$ cat config.mk
export PLATFORM = ihp-sg13g2
export DESIGN_NAME = dac_out_flat
export DESIGN_NICKNAME = d
export VERILOG_FILES = /design/src/rtl/spgd_dac_pkg.sv /design/src/rtl/dac_out_if.sv /design/src/rtl/dac_scale_sat.sv /design/src/rtl/dac_out.sv /design/src/flat_wrapper.sv
export SDC_FILE = /design/constraint.sdc
export NUM_CORES = 1
export LEC_CHECK = 0
export BUFFER_PORTS_ARGS = -buffer_cell sg13g2_buf_2
export CAP_MARGIN = 10
export CORE_ASPECT_RATIO = 1.1
export CORE_MARGIN = 20
export CORE_UTILIZATION = 30
export DETAILED_ROUTE_END_ITERATION = 7
export PLACE_DENSITY = 0.4
export SLEW_MARGIN = 15
export SYNTH_ARGS = -nofsm -noshare
export SYNTH_HDL_FRONTEND = slang
export SYNTH_HIERARCHICAL = 1
export SYNTH_SLANG_ARGS = --single-unit
$ cat constraint.sdc
create_clock -name dac_clk -period 5.1 [get_ports dac_clk]
set_input_delay 0.255 -clock dac_clk [delete_from_list [all_inputs] [get_ports dac_clk]]
set_output_delay 0.255 -clock dac_clk [all_outputs]
set_load 0.03 [all_outputs]
$ cat src/rtl/spgd_dac_pkg.sv
// Shared types and Q-format constants for the SPGD DAC output chain.
// Input is signed 16Q48 volts, scale is unsigned Q16.16 codes-per-volt.
package spgd_dac_pkg;

    typedef enum logic [1:0] {
        IDLE   = 2'd0,
        CALC   = 2'd1,
        STEP   = 2'd2,
        SETTLE = 2'd3
    } dac_state_t;

    localparam int FRAC_BITS  = 48;
    localparam int SCALE_FRAC = 16;
    // Half an LSB of the integer code once both fractions are combined.
    localparam int ROUND_BIT  = FRAC_BITS + SCALE_FRAC - 1;

    localparam int DAC_BITS = 12;
    localparam int DAC_MAX  = (1 << DAC_BITS) - 1;

    function automatic int dac_max_for(input int width);
        return (1 << width) - 1;
    endfunction

endpackage

$ cat src/rtl/dac_out_if.sv
// Request/response bundle between the SPGD core and the DAC output block.
// master = core side driving requests, slave = dac_out.
interface dac_out_if #(
    parameter int FLOAT_WIDTH = 64,
    parameter int DAC_WIDTH   = 12
);
    logic [FLOAT_WIDTH-1:0] in_data;
    logic                   in_valid;
    logic                   in_ready;
    logic [DAC_WIDTH-1:0]   dac_data;
    logic                   dac_wr;
    logic                   busy;
    logic                   done;

    modport master (
        output in_data, in_valid,
        input  in_ready, dac_data, dac_wr, busy, done
    );

    modport slave (
        input  in_data, in_valid,
        output in_ready, dac_data, dac_wr, busy, done
    );
endinterface

$ cat src/rtl/dac_scale_sat.sv
// Purpose: signed 16Q48 volts * Q16.16 scale, round half up, clamp to DAC range.
// Latency: 2 cycles from start to tgt_vld (multiply stage, round/clamp stage).
// Backpressure: none; caller issues start only when it can consume the result.
module dac_scale_sat
    import spgd_dac_pkg::*;
#(
    parameter int          FLOAT_WIDTH = 64,
    parameter int          DAC_WIDTH   = 12,
    parameter logic [31:0] SCALE       = 32'h0333_0000
) (
    input  logic                   dac_clk,
    input  logic                   rst_n,
    input  logic                   start,
    input  logic [FLOAT_WIDTH-1:0] in_data,
    output logic [DAC_WIDTH-1:0]   tgt_code,
    output logic                   tgt_vld
);
    localparam int PW    = FLOAT_WIDTH + 32;
    localparam int SHIFT = FRAC_BITS + SCALE_FRAC;
    localparam int IW    = PW - SHIFT;
    localparam logic [PW-1:0] ROUND_ADD = PW'(1) << ROUND_BIT;
    localparam logic [IW-1:0] CODE_MAX  = IW'(dac_max_for(DAC_WIDTH));

    logic signed [PW-1:0]  prod_q;
    logic                  prod_vld_q;
    logic signed [IW-1:0]  code_int;
    logic [DAC_WIDTH-1:0]  code_sat;

    always_ff @(posedge dac_clk or negedge rst_n) begin
        if (!rst_n) begin
            prod_q     <= '0;
            prod_vld_q <= 1'b0;
        end else begin
            prod_vld_q <= start;
            if (start) begin
                prod_q <= $signed({{32{in_data[FLOAT_WIDTH-1]}}, in_data})
                        * $signed({{FLOAT_WIDTH{1'b0}}, SCALE});
            end
        end
    end

    // The product never reaches the top bit, so adding the half-LSB cannot overflow.
    assign code_int = IW'($signed(prod_q + ROUND_ADD) >>> SHIFT);

    always_comb begin
        code_sat = code_int[DAC_WIDTH-1:0];
        if (code_int[IW-1]) begin
            code_sat = '0;
        end else if (code_int > $signed(CODE_MAX)) begin
            code_sat = '1;
        end
    end

    always_ff @(posedge dac_clk or negedge rst_n) begin
        if (!rst_n) begin
            tgt_code <= '0;
            tgt_vld  <= 1'b0;
        end else begin
            tgt_vld <= prod_vld_q;
            if (prod_vld_q) begin
                tgt_code <= code_sat;
            end
        end
    end

endmodule

$ cat src/rtl/dac_out.sv
// Purpose: convert a 16Q48 volt request to a DAC code, write it (slew-limited under DAC_SLEW_LIMIT_EN), settle, pulse done.
// Latency: first dac_wr in the cycle after edge T+3; done SETTLE_CYCLES+1 cycles after the last write.
// Backpressure: in_ready only while idle; requests presented while busy are ignored, never queued.
module dac_out
    import spgd_dac_pkg::*;
#(
    parameter int                   FLOAT_WIDTH   = 64,
    parameter int                   DAC_WIDTH     = 12,
    parameter logic [31:0]          SCALE         = 32'h0333_0000,
    parameter logic [DAC_WIDTH-1:0] RESET_CODE    = 12'd2048,
    parameter int                   MAX_STEP      = 256,
    parameter int                   SETTLE_CYCLES = 1023
) (
    input  logic      dac_clk,
    input  logic      rst_n,
    dac_out_if.slave  bus
);
    localparam int CW = (SETTLE_CYCLES > 0) ? $clog2(SETTLE_CYCLES + 1) : 1;
    localparam logic [CW-1:0] SETTLE_LAST = CW'(SETTLE_CYCLES);

    dac_state_t           state_q, state_d;
    logic [CW-1:0]        cnt_q, cnt_d;
    logic [DAC_WIDTH-1:0] dac_q, dac_d;
    logic                 wr_q, wr_d;
    logic                 done_q, done_d;

    logic                 start;
    logic [DAC_WIDTH-1:0] tgt_code;
    logic                 tgt_vld;
    logic [DAC_WIDTH-1:0] next_code;

    assign bus.in_ready = (state_q == IDLE);
    assign bus.busy     = (state_q != IDLE);
    assign bus.dac_data = dac_q;
    assign bus.dac_wr   = wr_q;
    assign bus.done     = done_q;
    assign start        = bus.in_valid && (state_q == IDLE);

    dac_scale_sat #(
        .FLOAT_WIDTH (FLOAT_WIDTH),
        .DAC_WIDTH   (DAC_WIDTH),
        .SCALE       (SCALE)
    ) u_scale (
        .dac_clk  (dac_clk),
        .rst_n    (rst_n),
        .start    (start),
        .in_data  (bus.in_data),
        .tgt_code (tgt_code),
        .tgt_vld  (tgt_vld)
    );

`ifdef DAC_SLEW_LIMIT_EN
    localparam logic [DAC_WIDTH:0] STEP_LIM = (DAC_WIDTH + 1)'(MAX_STEP);

    logic [DAC_WIDTH:0] up_gap;
    logic [DAC_WIDTH:0] dn_gap;

    always_comb begin
        up_gap    = {1'b0, tgt_code} - {1'b0, dac_q};
        dn_gap    = {1'b0, dac_q} - {1'b0, tgt_code};
        next_code = tgt_code;
        if (tgt_code > dac_q) begin
            if (up_gap > STEP_LIM) next_code = dac_q + STEP_LIM[DAC_WIDTH-1:0];
        end else if (dn_gap > STEP_LIM) begin
            next_code = dac_q - STEP_LIM[DAC_WIDTH-1:0];
        end
    end
`else
    assign next_code = tgt_code;
`endif

    always_ff @(posedge dac_clk or negedge rst_n) begin
        if (!rst_n) begin
            state_q <= IDLE;
            cnt_q   <= '0;
            dac_q   <= RESET_CODE;
            wr_q    <= 1'b0;
            done_q  <= 1'b0;
        end else begin
            state_q <= state_d;
            cnt_q   <= cnt_d;
            dac_q   <= dac_d;
            wr_q    <= wr_d;
            done_q  <= done_d;
        end
    end

    always_comb begin
        state_d = state_q;
        cnt_d   = cnt_q;
        dac_d   = dac_q;
        wr_d    = 1'b0;
        done_d  = 1'b0;
        unique case (state_q)
            IDLE: begin
                if (start) state_d = CALC;
            end
            CALC: begin
                if (tgt_vld) state_d = STEP;
            end
            STEP: begin
                cnt_d = '0;
                if (dac_q == tgt_code) begin
                    state_d = SETTLE;
                end else begin
                    dac_d = next_code;
                    wr_d  = 1'b1;
                    // Settling starts on the edge of the final write, not one later.
                    if (next_code == tgt_code) state_d = SETTLE;
                end
            end
            SETTLE: begin
                if (cnt_q == SETTLE_LAST) begin
                    done_d  = 1'b1;
                    cnt_d   = '0;
                    state_d = IDLE;
                end else begin
                    cnt_d = cnt_q + CW'(1);
                end
            end
            default: state_d = IDLE;
        endcase
    end

endmodule

$ cat src/flat_wrapper.sv
// flat-port wrapper written by rule: the top's interface ports become plain ports
module dac_out_flat import spgd_dac_pkg::*;
#(
    parameter int                   FLOAT_WIDTH   = 64,
    parameter int                   DAC_WIDTH     = 12,
    parameter logic [31:0]          SCALE         = 32'h0333_0000,
    parameter logic [DAC_WIDTH-1:0] RESET_CODE    = 12'd2048,
    parameter int                   MAX_STEP      = 256,
    parameter int                   SETTLE_CYCLES = 1023
)
  (dac_clk, rst_n, bus_in_data, bus_in_valid, bus_in_ready, bus_dac_data, bus_dac_wr, bus_busy, bus_done);
  dac_out_if #(.FLOAT_WIDTH(FLOAT_WIDTH), .DAC_WIDTH(DAC_WIDTH)) bus_i ();
  input  logic dac_clk;
  input  logic rst_n;
  input wire logic [$bits(bus_i.in_data)-1:0] bus_in_data;
  input wire logic [$bits(bus_i.in_valid)-1:0] bus_in_valid;
  output wire logic [$bits(bus_i.in_ready)-1:0] bus_in_ready;
  output wire logic [$bits(bus_i.dac_data)-1:0] bus_dac_data;
  output wire logic [$bits(bus_i.dac_wr)-1:0] bus_dac_wr;
  output wire logic [$bits(bus_i.busy)-1:0] bus_busy;
  output wire logic [$bits(bus_i.done)-1:0] bus_done;
  assign bus_i.in_data = bus_in_data;
  assign bus_i.in_valid = bus_in_valid;
  assign bus_in_ready = bus_i.in_ready;
  assign bus_dac_data = bus_i.dac_data;
  assign bus_dac_wr = bus_i.dac_wr;
  assign bus_busy = bus_i.busy;
  assign bus_done = bus_i.done;
  dac_out #(.FLOAT_WIDTH(FLOAT_WIDTH), .DAC_WIDTH(DAC_WIDTH), .SCALE(SCALE), .RESET_CODE(RESET_CODE), .MAX_STEP(MAX_STEP), .SETTLE_CYCLES(SETTLE_CYCLES)) u_core (.dac_clk(dac_clk), .rst_n(rst_n), .bus(bus_i));
endmodule
==> results.yml, run 1 <==
placement:
  place_area_um2: 42000
  gp_congestion: 0.474
  hpwl_mm: 95.8
  port_buffers: 82
grt:
  antenna_found_initial: 0
  grt_pass1_wl_mm: 173
  grt_pass1_vias: 25900
  grt_max_degree: 17
  grt.total_usage_pct: 7.91
  use_metal3_pct: 12.5
  globalRoute.totalOverflow: 0
  top_usage_layer: "Metal2"
  gr-usage-metal2_pct: 19.8
  grtUsagemetal4_pct: 0.0140
setup_path:
  path_max_fanout: 8
  worst_r2r_endpoint: "u_core/u_scale/tgt_code[4]"
  setup.worst_path.end: "u_core/u_scale/prod_q[70]"
  reg2reg_slack_ns: 2.81
  r2r_start: "u_core/u_scale/prod_q[65]"
  critical_path_arrival_ns: 4.01
  cp-end-kind: "register"
  cp.required_ns: 5.18
  critical_path_class: "primary input to register"
  ff2ff_path_depth: 13
  startpoint: "bus_in_data[6]"
  start_kind: "primary input"
routing:
  wl_mm: 113
  num_vias: 26300
  wl_per_cell_um: 28.4
  ant_nets: 0
  wl_metal3_mm: 49.1
  routed_via_density: 6.61
  drc_errors: 0
  drt-initial-drc-count: 1385
  wl_metal2_mm: 61.4
  drt-pass1-iter-count: 5
  wl_metal4_mm: 2.60
finish:
  final_area_um2: 42900
  final_common_cell: "xnor2_1"
  fillers: 10400
  nNetsFinal: 4038
  layout-drive-gt1-share_pct: 3.11
  final_cell_mix: "xnor2_1, o21ai_1, nand2_1"
  area_growth_pct: -2.62
  final_core_util_pct: 29.6
  diodes: 0
power:
  powerDensity_nw_per_um2: 145
  peakVddDrop_mv: 8.01
  p_leak_nw: 6440
clocking:
  cts_tree: "done"
  postCtsResizedCells: 0
  root_buffer: "buf_16"
  post-cts-setup-buffer-count: 0
  htreeDepth: 4
  cts.reportedPaths.clkPinSlew_ns: 0.02
  clockBufferDepth: 2
  clkSinkCount: 67
  cts_inserted_buffers: 17
  clkLatencyLatePin_ns: 0.21
  hold_buffers: 0
floorplan:
  ios: 83
  n_tap_cell: 0
  die_area_um2: 179000
  core_area_um2: 145000
  die_x_um: 405
  initial_core_util_pct: 30.4
  die_h_um: 442
  rows: 105
run_status:
  outcome: "finished, violations left"
  violations: "max-fanout violations"
logic_synthesis:
  synth_warnings: 5
  ys.flop_type: "dfrbpq_1"
  yosysSeqAreaShare_pct: 7.45
  syn-instance-count: 4053
  ys_types: 37
  syn-cell-area_um2: 44000
  ys_ff_latch: 67
  avgSynthCellArea_um2: 10.9
  synthesis.nets: 4120
sta:
  finalCritPeriodShare_pct: 77.1
  setup_tns_ns: 0
  maxSlewViolCount: 0
  finalHoldViolCount: 0
  fmaxAchievable_mhz: 254
  fin_crit_ns: 3.93
  drv_fanout: 1
  setup_viol: 0
  grt_setup_unrepaired: "false"
  worst_pin_slew_ns: 0.530
  hold_ws_ns: 0.260
  slew_headroom_pct: 78.8
  skew_ns: 0.00751
flow_run:
  cap_violations: 0
min_path:
  worstHoldPathType: "register to register"
-- power by group --
part	switching [mW]	internal (mW)	total, mW
sequential	0.128	0.981	1.11
clock	0.199	0.488	0.693
combinational	2.67	1.76	4.43
-- flip-flops by register name (all words and copies together), names as in the netlist --
signal,cells
u_core/u_scale/prod_q,27
u_core/bus.dac_data,12
u_core/u_scale/tgt_code,12
u_core/cnt_q,10
u_core/state_q,2
u_core/bus.dac_wr,1
u_core/bus.done,1
u_core/u_scale/prod_vld_q,1
u_core/u_scale/tgt_vld,1
-- Yosys cell counts (107+ instances only) --
library cell  instances  share of area [%]
and2_1              123                2.5
a21oi_1             296                6.1
a221oi_1            127                4.2
nor2_1              351                5.8
buf_2               125                2.6
a21o_1              109                3.1
o21ai_1             357                7.4
nand3_1             118                2.4
inv_1               130                1.6
xnor2_1             381                 13
buf_1               253                4.2
a22oi_1             107                2.6
nand2b_1            187                3.9
xor2_1              124                4.1
nand2_1             352                5.8
nor2b_1             162                3.3
-- worst max-delay path, stage by stage --
cell and delay [ns]:
buf_2 0.12, buf_1 0.16, buf_1 0.18, buf_1 0.21
xor2_1 0.24, nor2_1 0.09, a221oi_1 0.35, nand2_1 0.14
a21o_1 0.17, and4_1 0.11, a221oi_1 0.15, or2_1 0.12
and4_1 0.16, nand3_1 0.16, nor4_1 0.22, a221oi_1 0.12
o21ai_1 0.20, a21oi_1 0.17, nor2_1 0.16, a21oi_2 0.14
o21ai_1 0.13, xnor2_1 0.13, nand2_1 0.08, o21ai_1 0.05
-- per-stage QoR --
| stage | instances | setup slack, ns | power [mW] |
|---|---|---|---|
| final | 3982 | 1.17 | 6.24 |
| after global routing | 3982 | 0.716 | 6.81 |
| after CTS | 3982 | 1.15 | 6.29 |
| after detailed placement | 3952 | 0.932 | 5.56 |
| after global placement | 3952 | 0.905 | 5.59 |
| after floorplan | 4053 | 1.90 | 4.70 |
-- kinds of logic after synthesis --
group                  after synthesis  synth area share [%]
buffers and inverters              622                  12.9
flip-flops                          67                  7.45
multiplexers                        95                  3.91
AO/OA/AOI/OAI                      999                  23.5
XOR/XNOR                           505                  16.6
AND/OR/NAND/NOR                   1765                  35.5
-- cell type report --
type,count,area (µm²),share of cell area (%)
Multi-Input combinational cell,3364,35100,81.8
Sequential cell,67,3280,7.65
Timing Repair Buffer,385,2950,6.87
Clock buffer,17,771,1.80
Inverter,136,751,1.75
Clock inverter,13,70.8,0.165
-- metal layers --
layer	share of wire (%)	vias to the layer above
Metal1	-	13600
Metal5	0.0062	-
Metal3	43	417
Metal4	2.3	2
Metal2	54	12300
-- worst min-delay path by stage --
| stage | slack (ns) | to | from | depth (start not counted) |
|---|---|---|---|---|
| floorplan | 0.19 | u_core/u_scale/tgt_vld | u_core/u_scale/prod_vld_q | 0 |
| global placement | 0.26 | u_core/u_scale/tgt_vld | u_core/u_scale/prod_vld_q | 0 |
| detailed placement | 0.25 | u_core/u_scale/tgt_vld | u_core/u_scale/prod_vld_q | 0 |
| CTS | 0.24 | u_core/u_scale/tgt_vld | u_core/u_scale/prod_vld_q | 0 |
| global route | 0.24 | u_core/bus.dac_data[11] | rst_n | 1 |
| finish | 0.26 | u_core/u_scale/tgt_vld | u_core/u_scale/prod_vld_q | 0 |
(Power assumes the default switching activity.)
==> run 2: changes to the inputs <==
==> constraint.sdc (replaced) <==
create_clock -name dac_clk -period 3.9 [get_ports dac_clk]
set_input_delay 0.195 -clock dac_clk [delete_from_list [all_inputs] [get_ports dac_clk]]
set_output_delay 0.195 -clock dac_clk [all_outputs]
set_load 0.03 [all_outputs]
==> run 2 against run 1 <==
The flow still finishes with violations (max-fanout violations). Sequential share of layout area is 0.21 points lower. Die area stayed put. Via count rose by 0.67%. Cell area rose by 2.8%. Register-to-register slack got worse by 1.2 ns. Combinational power increased by 34%. Global-route usage is 0.055 points higher. Largest power group unchanged.
==> results.yml, run 2 (same netlist as run 1, synthesis figures left out) <==
run_status:
  outcome: "finished, violations left"
  violations: "max-fanout violations"
min_path:
  worstHoldPathType: "primary input to async pin"
clocking:
  clockBufferDepth: 2
  clkLatencyLatePin_ns: 0.22
  cts_inserted_buffers: 17
  cts_tree: "done"
  root_buffer: "buf_16"
  cts.reportedPaths.clkPinSlew_ns: 0.02
  htreeDepth: 4
  hold_buffers: 0
  clkSinkCount: 67
sta:
  skew_ns: 0.00976
  fmaxAchievable_mhz: 280
  worst_pin_slew_ns: 0.466
  maxSlewViolCount: 0
  slew_headroom_pct: 81.4
  finalHoldViolCount: 0
  fin_crit_ns: 3.57
  setup_viol: 0
  finalCritPeriodShare_pct: 91.7
  setup_tns_ns: 0
  drv_fanout: 1
routing:
  drt-pass1-iter-count: 5
  num_vias: 26500
  drc_errors: 0
  drt-initial-drc-count: 1204
  ant_nets: 0
  routed_via_density: 6.44
  wl_per_cell_um: 27.5
  wl_mm: 113
finish:
  largest_reg_flops: 27
  layout-drive-gt1-share_pct: 4.64
  fillers: 10300
  final_cell_mix: "xnor2_1, buf_1, o21ai_1"
  diodes: 0
  nNetsFinal: 4169
  area_growth_pct: 0.0618
  top_register: "u_core/u_scale/prod_q"
  final_core_util_pct: 30.4
  final_common_cell: "xnor2_1"
grt:
  grt.total_usage_pct: 7.97
  gr-usage-metal2_pct: 19.7
  antenna_found_initial: 0
  grt_pass1_vias: 26600
  use_metal3_pct: 12.8
  grt_max_degree: 17
  globalRoute.totalOverflow: 0
  grtUsagemetal4_pct: 0.0559
  grt_pass1_wl_mm: 175
  top_usage_layer: "Metal2"
floorplan:
  n_tap_cell: 0
  rows: 105
  die_area_um2: 179000
  die_h_um: 442
  die_x_um: 405
  ios: 83
  initial_core_util_pct: 30.4
  core_area_um2: 145000
setup_path:
  cp.required_ns: 4.00
  start_kind: "primary input"
  critical_path_buf_inv_count: 4
  startpoint: "bus_in_data[33]"
  path_common_cell: "o21ai_1"
  cp-end-kind: "register"
  path_max_fanout: 8
  critical_path_class: "primary input to register"
  ff2ff_path_depth: 13
  crit_chain: "buf_2 > buf_2 > buf_2 > xnor2_1 > xnor2_1 > a221oi_1 > nor4_1 > mux2_1 > nor3_1 > xor2_1 > buf_1 > nand2_1 > nand2_1 > a22oi_1 > o21ai_1 > a22oi_1 > o21ai_1 > a221oi_1 > o21ai_1 > nand2b_2 > a21oi_1 > o21ai_1 > xor2_1 > mux2_1"
  r2r_start: "u_core/u_scale/prod_q[63]"
  critical_path_arrival_ns: 3.67
  crit_family: "compound AO/OA/AOI/OAI gates"
  critical_path.max_stage_delay_ns: 0.22
  worst_r2r_endpoint: "u_core/u_scale/tgt_code[4]"
  reg2reg_slack_ns: 1.66
  crit_slowest_cell: "nor4_1"
power:
  p_leak_nw: 6380
  peakVddDrop_mv: 8.29
  powerDensity_nw_per_um2: 188
placement:
  gp_congestion: 0.468
  hpwl_mm: 96.3
  port_buffers: 82
flow_run:
  cap_violations: 0
[run 2: cell types whose count changed in the layout (fill, tap and decap cells not counted)]
cell      before  now
a21oi_1      296  294
a21oi_2        3    5
buf_1        301  370
buf_2         84  138
buf_4          0    3
buf_8          0    5
nand2b_1     187  186
nand2b_2       2    3
nor3_1       102  100
nor3_2         0    2
[run 2: worst max path at each step]
stage	endpoint	cells past startpoint	slack [ns]
2_1_floorplan	u_core/u_scale/prod_q[83]	27	0.76
3_3_place_gp	u_core/u_scale/prod_q[81]	24	-0.1
3_5_place_dp	u_core/u_scale/prod_q[81]	24	-0.08
4_1_cts	u_core/u_scale/prod_q[81]	24	0.15
5_1_grt	u_core/u_scale/prod_q[81]	23	-0.002
6_report	u_core/u_scale/prod_q[81]	24	0.33
[run 2: per-layer routing]
layer | wire length, µm | vias up
Metal1 | - | 13900
Metal2 | 61400 | 12200
Metal3 | 49600 | 371
Metal4 | 2090 | 2
Metal5 | 9 | -
[run 2: final cells by class]
class	count	area, µm²	area share [%]
multi-input combinational	3364	35100	79.6
timing repair buffer	516	4100	9.30
sequential	67	3280	7.45
clock buffer	17	771	1.75
inverter	136	751	1.70
clock inverter	13	70.8	0.161
[run 2: repair_timing]
action                     in CTS  in global routing
setup endpoints to repair       0                 15
setup buffers                   0                 19
resized for setup               0                  5
[run 2: where the power goes]
part | switching (mW) | internal, mW
Combinational | 3.53 | 2.42
Sequential | 0.157 | 1.28
Clock | 0.261 | 0.637
Total | 3.94 | 4.34
[run 2: per-stage QoR]
| step | worst slack, ns | area (µm²) | hold slack [ns] | cells | power [mW] |
|---|---|---|---|---|---|
| finish | 0.325 | 44100 | 0.158 | 4113 | 8.29 |
| global route | -0.00185 | 44100 | 0.124 | 4113 | 9.08 |
| CTS | 0.146 | 43900 | 0.126 | 4094 | 8.32 |
| detailed placement | -0.0829 | 43000 | 0.303 | 4064 | 7.37 |
| global placement | -0.0955 | 43000 | 0.308 | 4064 | 7.41 |
| floorplan | 0.759 | 44000 | 0.191 | 4053 | 6.14 |
[run 2: worst reg2reg max path, stage by stage, from the launching register on]
cell and delay, ns:
dfrbpq_1 0.22, nand3_1 0.16, nor2_1 0.13, and2_1 0.15
nand3_1 0.15, nor2_1 0.12, and2_1 0.14, and3_1 0.17
nand3_1 0.18, o21ai_1 0.13, and2_1 0.16, buf_1 0.17
a21oi_1 0.12, or2_1 0.12
==> run 3: changes to the inputs <==
--- a/config.mk
+++ b/config.mk
@@ -5,7 +5,7 @@
 export SDC_FILE = /design/constraint.sdc
 export NUM_CORES = 1
 export LEC_CHECK = 0
-export BUFFER_PORTS_ARGS = -buffer_cell sg13g2_buf_2
+export BUFFER_PORTS_ARGS = -buffer_cell sg13g2_buf_1
 export CAP_MARGIN = 10
 export CORE_ASPECT_RATIO = 1.1
 export CORE_MARGIN = 20
@@ -17,3 +17,4 @@
 export SYNTH_HDL_FRONTEND = slang
 export SYNTH_HIERARCHICAL = 1
 export SYNTH_SLANG_ARGS = --single-unit
+export TNS_END_PERCENT = 20
==> constraint.sdc (replaced) <==
create_clock -name dac_clk -period 3.9 [get_ports dac_clk]
set_input_delay 0.975 -clock dac_clk [delete_from_list [all_inputs] [get_ports dac_clk]]
set_output_delay 0.975 -clock dac_clk [all_outputs]
set_load 0.03 [all_outputs]
==> run 3 against run 2 <==
The flow finishes with violations (max-fanout violations, negative setup slack). Combinational power up 27%. Register-to-register slack better by 0.05 ns. Cell area up 29%. Fmax down 9.2%. Critical path depth up 3. Setup slack worse by 0.36 ns. Global-route usage up 0.49 points. Core utilization up 8.9 points.
==> results.yml, run 3 (same netlist as run 1, synthesis figures left out) <==
power:
  p_leak_nw: 5680
  peakVddDrop_mv: 6.80
  powerDensity_nw_per_um2: 173
placement:
  port_buffers: 82
  gp_congestion: 0.473
  hpwl_mm: 103
floorplan:
  initial_core_util_pct: 30.4
  ios: 83
  die_h_um: 442
  core_area_um2: 145000
  die_x_um: 405
  rows: 105
  n_tap_cell: 0
  die_area_um2: 179000
sta:
  finalHoldViolCount: 0
  maxSlewViolCount: 0
  setup_viol: 9
  finalCritPeriodShare_pct: 101
  setup_slack_ns: -0.0354
  grt_setup_unrepaired: "true"
  drv_fanout: 1
  fmaxAchievable_mhz: 254
  setup_tns_ns: -0.167
  skew_ns: 0.00378
  fin_crit_ns: 3.94
  slew_headroom_pct: 84.7
  hold_ws_ns: 0.310
  worst_pin_slew_ns: 0.383
setup_path:
  ff2ff_path_depth: 13
  start_kind: "primary input"
  critical_path_class: "primary input to register"
  worst_r2r_endpoint: "u_core/u_scale/tgt_code[4]"
  cp-end-kind: "register"
  reg2reg_slack_ns: 1.71
  setup.worst_path.end: "u_core/u_scale/prod_q[82]"
  path_max_fanout: 7
  cp.required_ns: 3.99
  r2r_start: "u_core/u_scale/prod_q[64]"
  startpoint: "bus_in_data[34]"
  critical_path_arrival_ns: 4.02
clocking:
  clockBufferDepth: 2
  clkSinkCount: 67
  clkLatencyLatePin_ns: 0.21
  cts_tree: "done"
  cts_inserted_buffers: 17
  root_buffer: "buf_16"
  hold_buffers: 0
  cts.reportedPaths.clkPinSlew_ns: 0.02
  htreeDepth: 4
grt:
  grt.total_usage_pct: 8.46
  grt_max_degree: 17
  globalRoute.totalOverflow: 0
  antenna_found_initial: 0
  grt_pass1_wl_mm: 189
  grt_pass1_vias: 30900
run_status:
  outcome: "finished, violations left"
  violations: "max-fanout violations, negative setup slack"
routing:
  wl_metal3_mm: 52.3
  num_vias: 30800
  wl_metal2_mm: 66.4
  wl_mm: 121
  ant_nets: 0
  drc_errors: 0
  wl_metal4_mm: 2.31
  routed_via_density: 5.59
  wl_per_cell_um: 22.0
  drt-pass1-iter-count: 5
  drt-initial-drc-count: 1212
finish:
  area_growth_pct: 29.5
  final_cell_mix: "buf_1, xnor2_1, o21ai_1"
  top_register: "u_core/u_scale/prod_q"
  fillers: 10000
  nNetsFinal: 5560
  diodes: 0
  largest_reg_flops: 27
  layout-drive-gt1-share_pct: 10.0
  final_common_cell: "buf_1"
flow_run:
  cap_violations: 0
min_path:
  hold_start: "u_core/u_scale/prod_vld_q"
  worstHoldPathType: "register to register"
[run 3: changes by cell type in the layout (fill, tap and decap cells not counted), sizes merged]
cell / previous run / this run
buf: 533 / 1924
[run 3: final cells by class]
class                      count  area [µm²]  share of cell area (%)
inverter                     136         767                    1.35
multi-input combinational   3364       35700                    62.6
timing repair buffer        1907       16400                    28.8
sequential                    67        3280                    5.76
clock inverter                13        70.8                   0.124
clock buffer                  17         771                    1.35
[run 3: metal layers]
metal | part of all wire (%) | GRT usage [%] | vias up
Metal1 | - | - | 16700
Metal2 | 55 | 20.9 | 13700
Metal3 | 43 | 13.6 | 381
Metal4 | 1.9 | 0.0233 | 0
Metal5 | 0 | 0 | -
[run 3: worst min-delay path by stage]
stage | depth (start not counted) | to
floorplan | 0 | u_core/u_scale/tgt_vld
global placement | 0 | u_core/u_scale/tgt_vld
detailed placement | 0 | u_core/u_scale/tgt_vld
CTS | 0 | u_core/u_scale/tgt_vld
global route | 0 | u_core/u_scale/tgt_vld
finish | 0 | u_core/u_scale/tgt_vld
[run 3: per-stage QoR]
stage	instance area, µm²	cells	util, %	power (mW)	setup slack, ns
floorplan	44000	4053	-	6.14	0.0383
global placement	53400	5308	36.9	8.60	-0.475
detailed placement	53400	5308	36.9	8.61	-0.465
CTS	55600	5421	38.4	9.79	-0.00170
global route	57000	5504	39.4	10.8	-0.275
finish	57000	5504	39.4	9.88	-0.0354
[run 3: where the power goes]
| part | total [mW] | switching, mW | internal (mW) |
|---|---|---|---|
| combinational | 7.54 | 3.99 | 3.55 |
| clock | 0.901 | 0.258 | 0.638 |
| sequential | 1.44 | 0.156 | 1.28 |
| total | 9.88 | 4.41 | 5.47 |
[run 3: timing repair]
item                                    in CTS  in global routing
pin swaps                                  136                174
gates resized for setup                    128                141
setup buffers                               83                 85
endpoints found under the setup margin      22                 26
[run 3: critical path, cell delays in order]
cell and delay, ns:
buf_4 0.09, buf_8 0.08, buf_4 0.11, xor2_1 0.19, xnor2_1 0.13, buf_1 0.10
nor3_2 0.10, or3_1 0.13, a21o_1 0.13, buf_1 0.08, a22oi_1 0.06, a221oi_1 0.12
buf_2 0.14, buf_2 0.09, o21ai_1 0.06, a21o_1 0.12, a21o_1 0.12, a221oi_1 0.17
o21ai_1 0.11, or2_1 0.12, a21o_1 0.15, nand2_2 0.05, o21ai_1 0.06, a21o_1 0.16
a221oi_1 0.19, or4_1 0.15, nand3_1 0.06
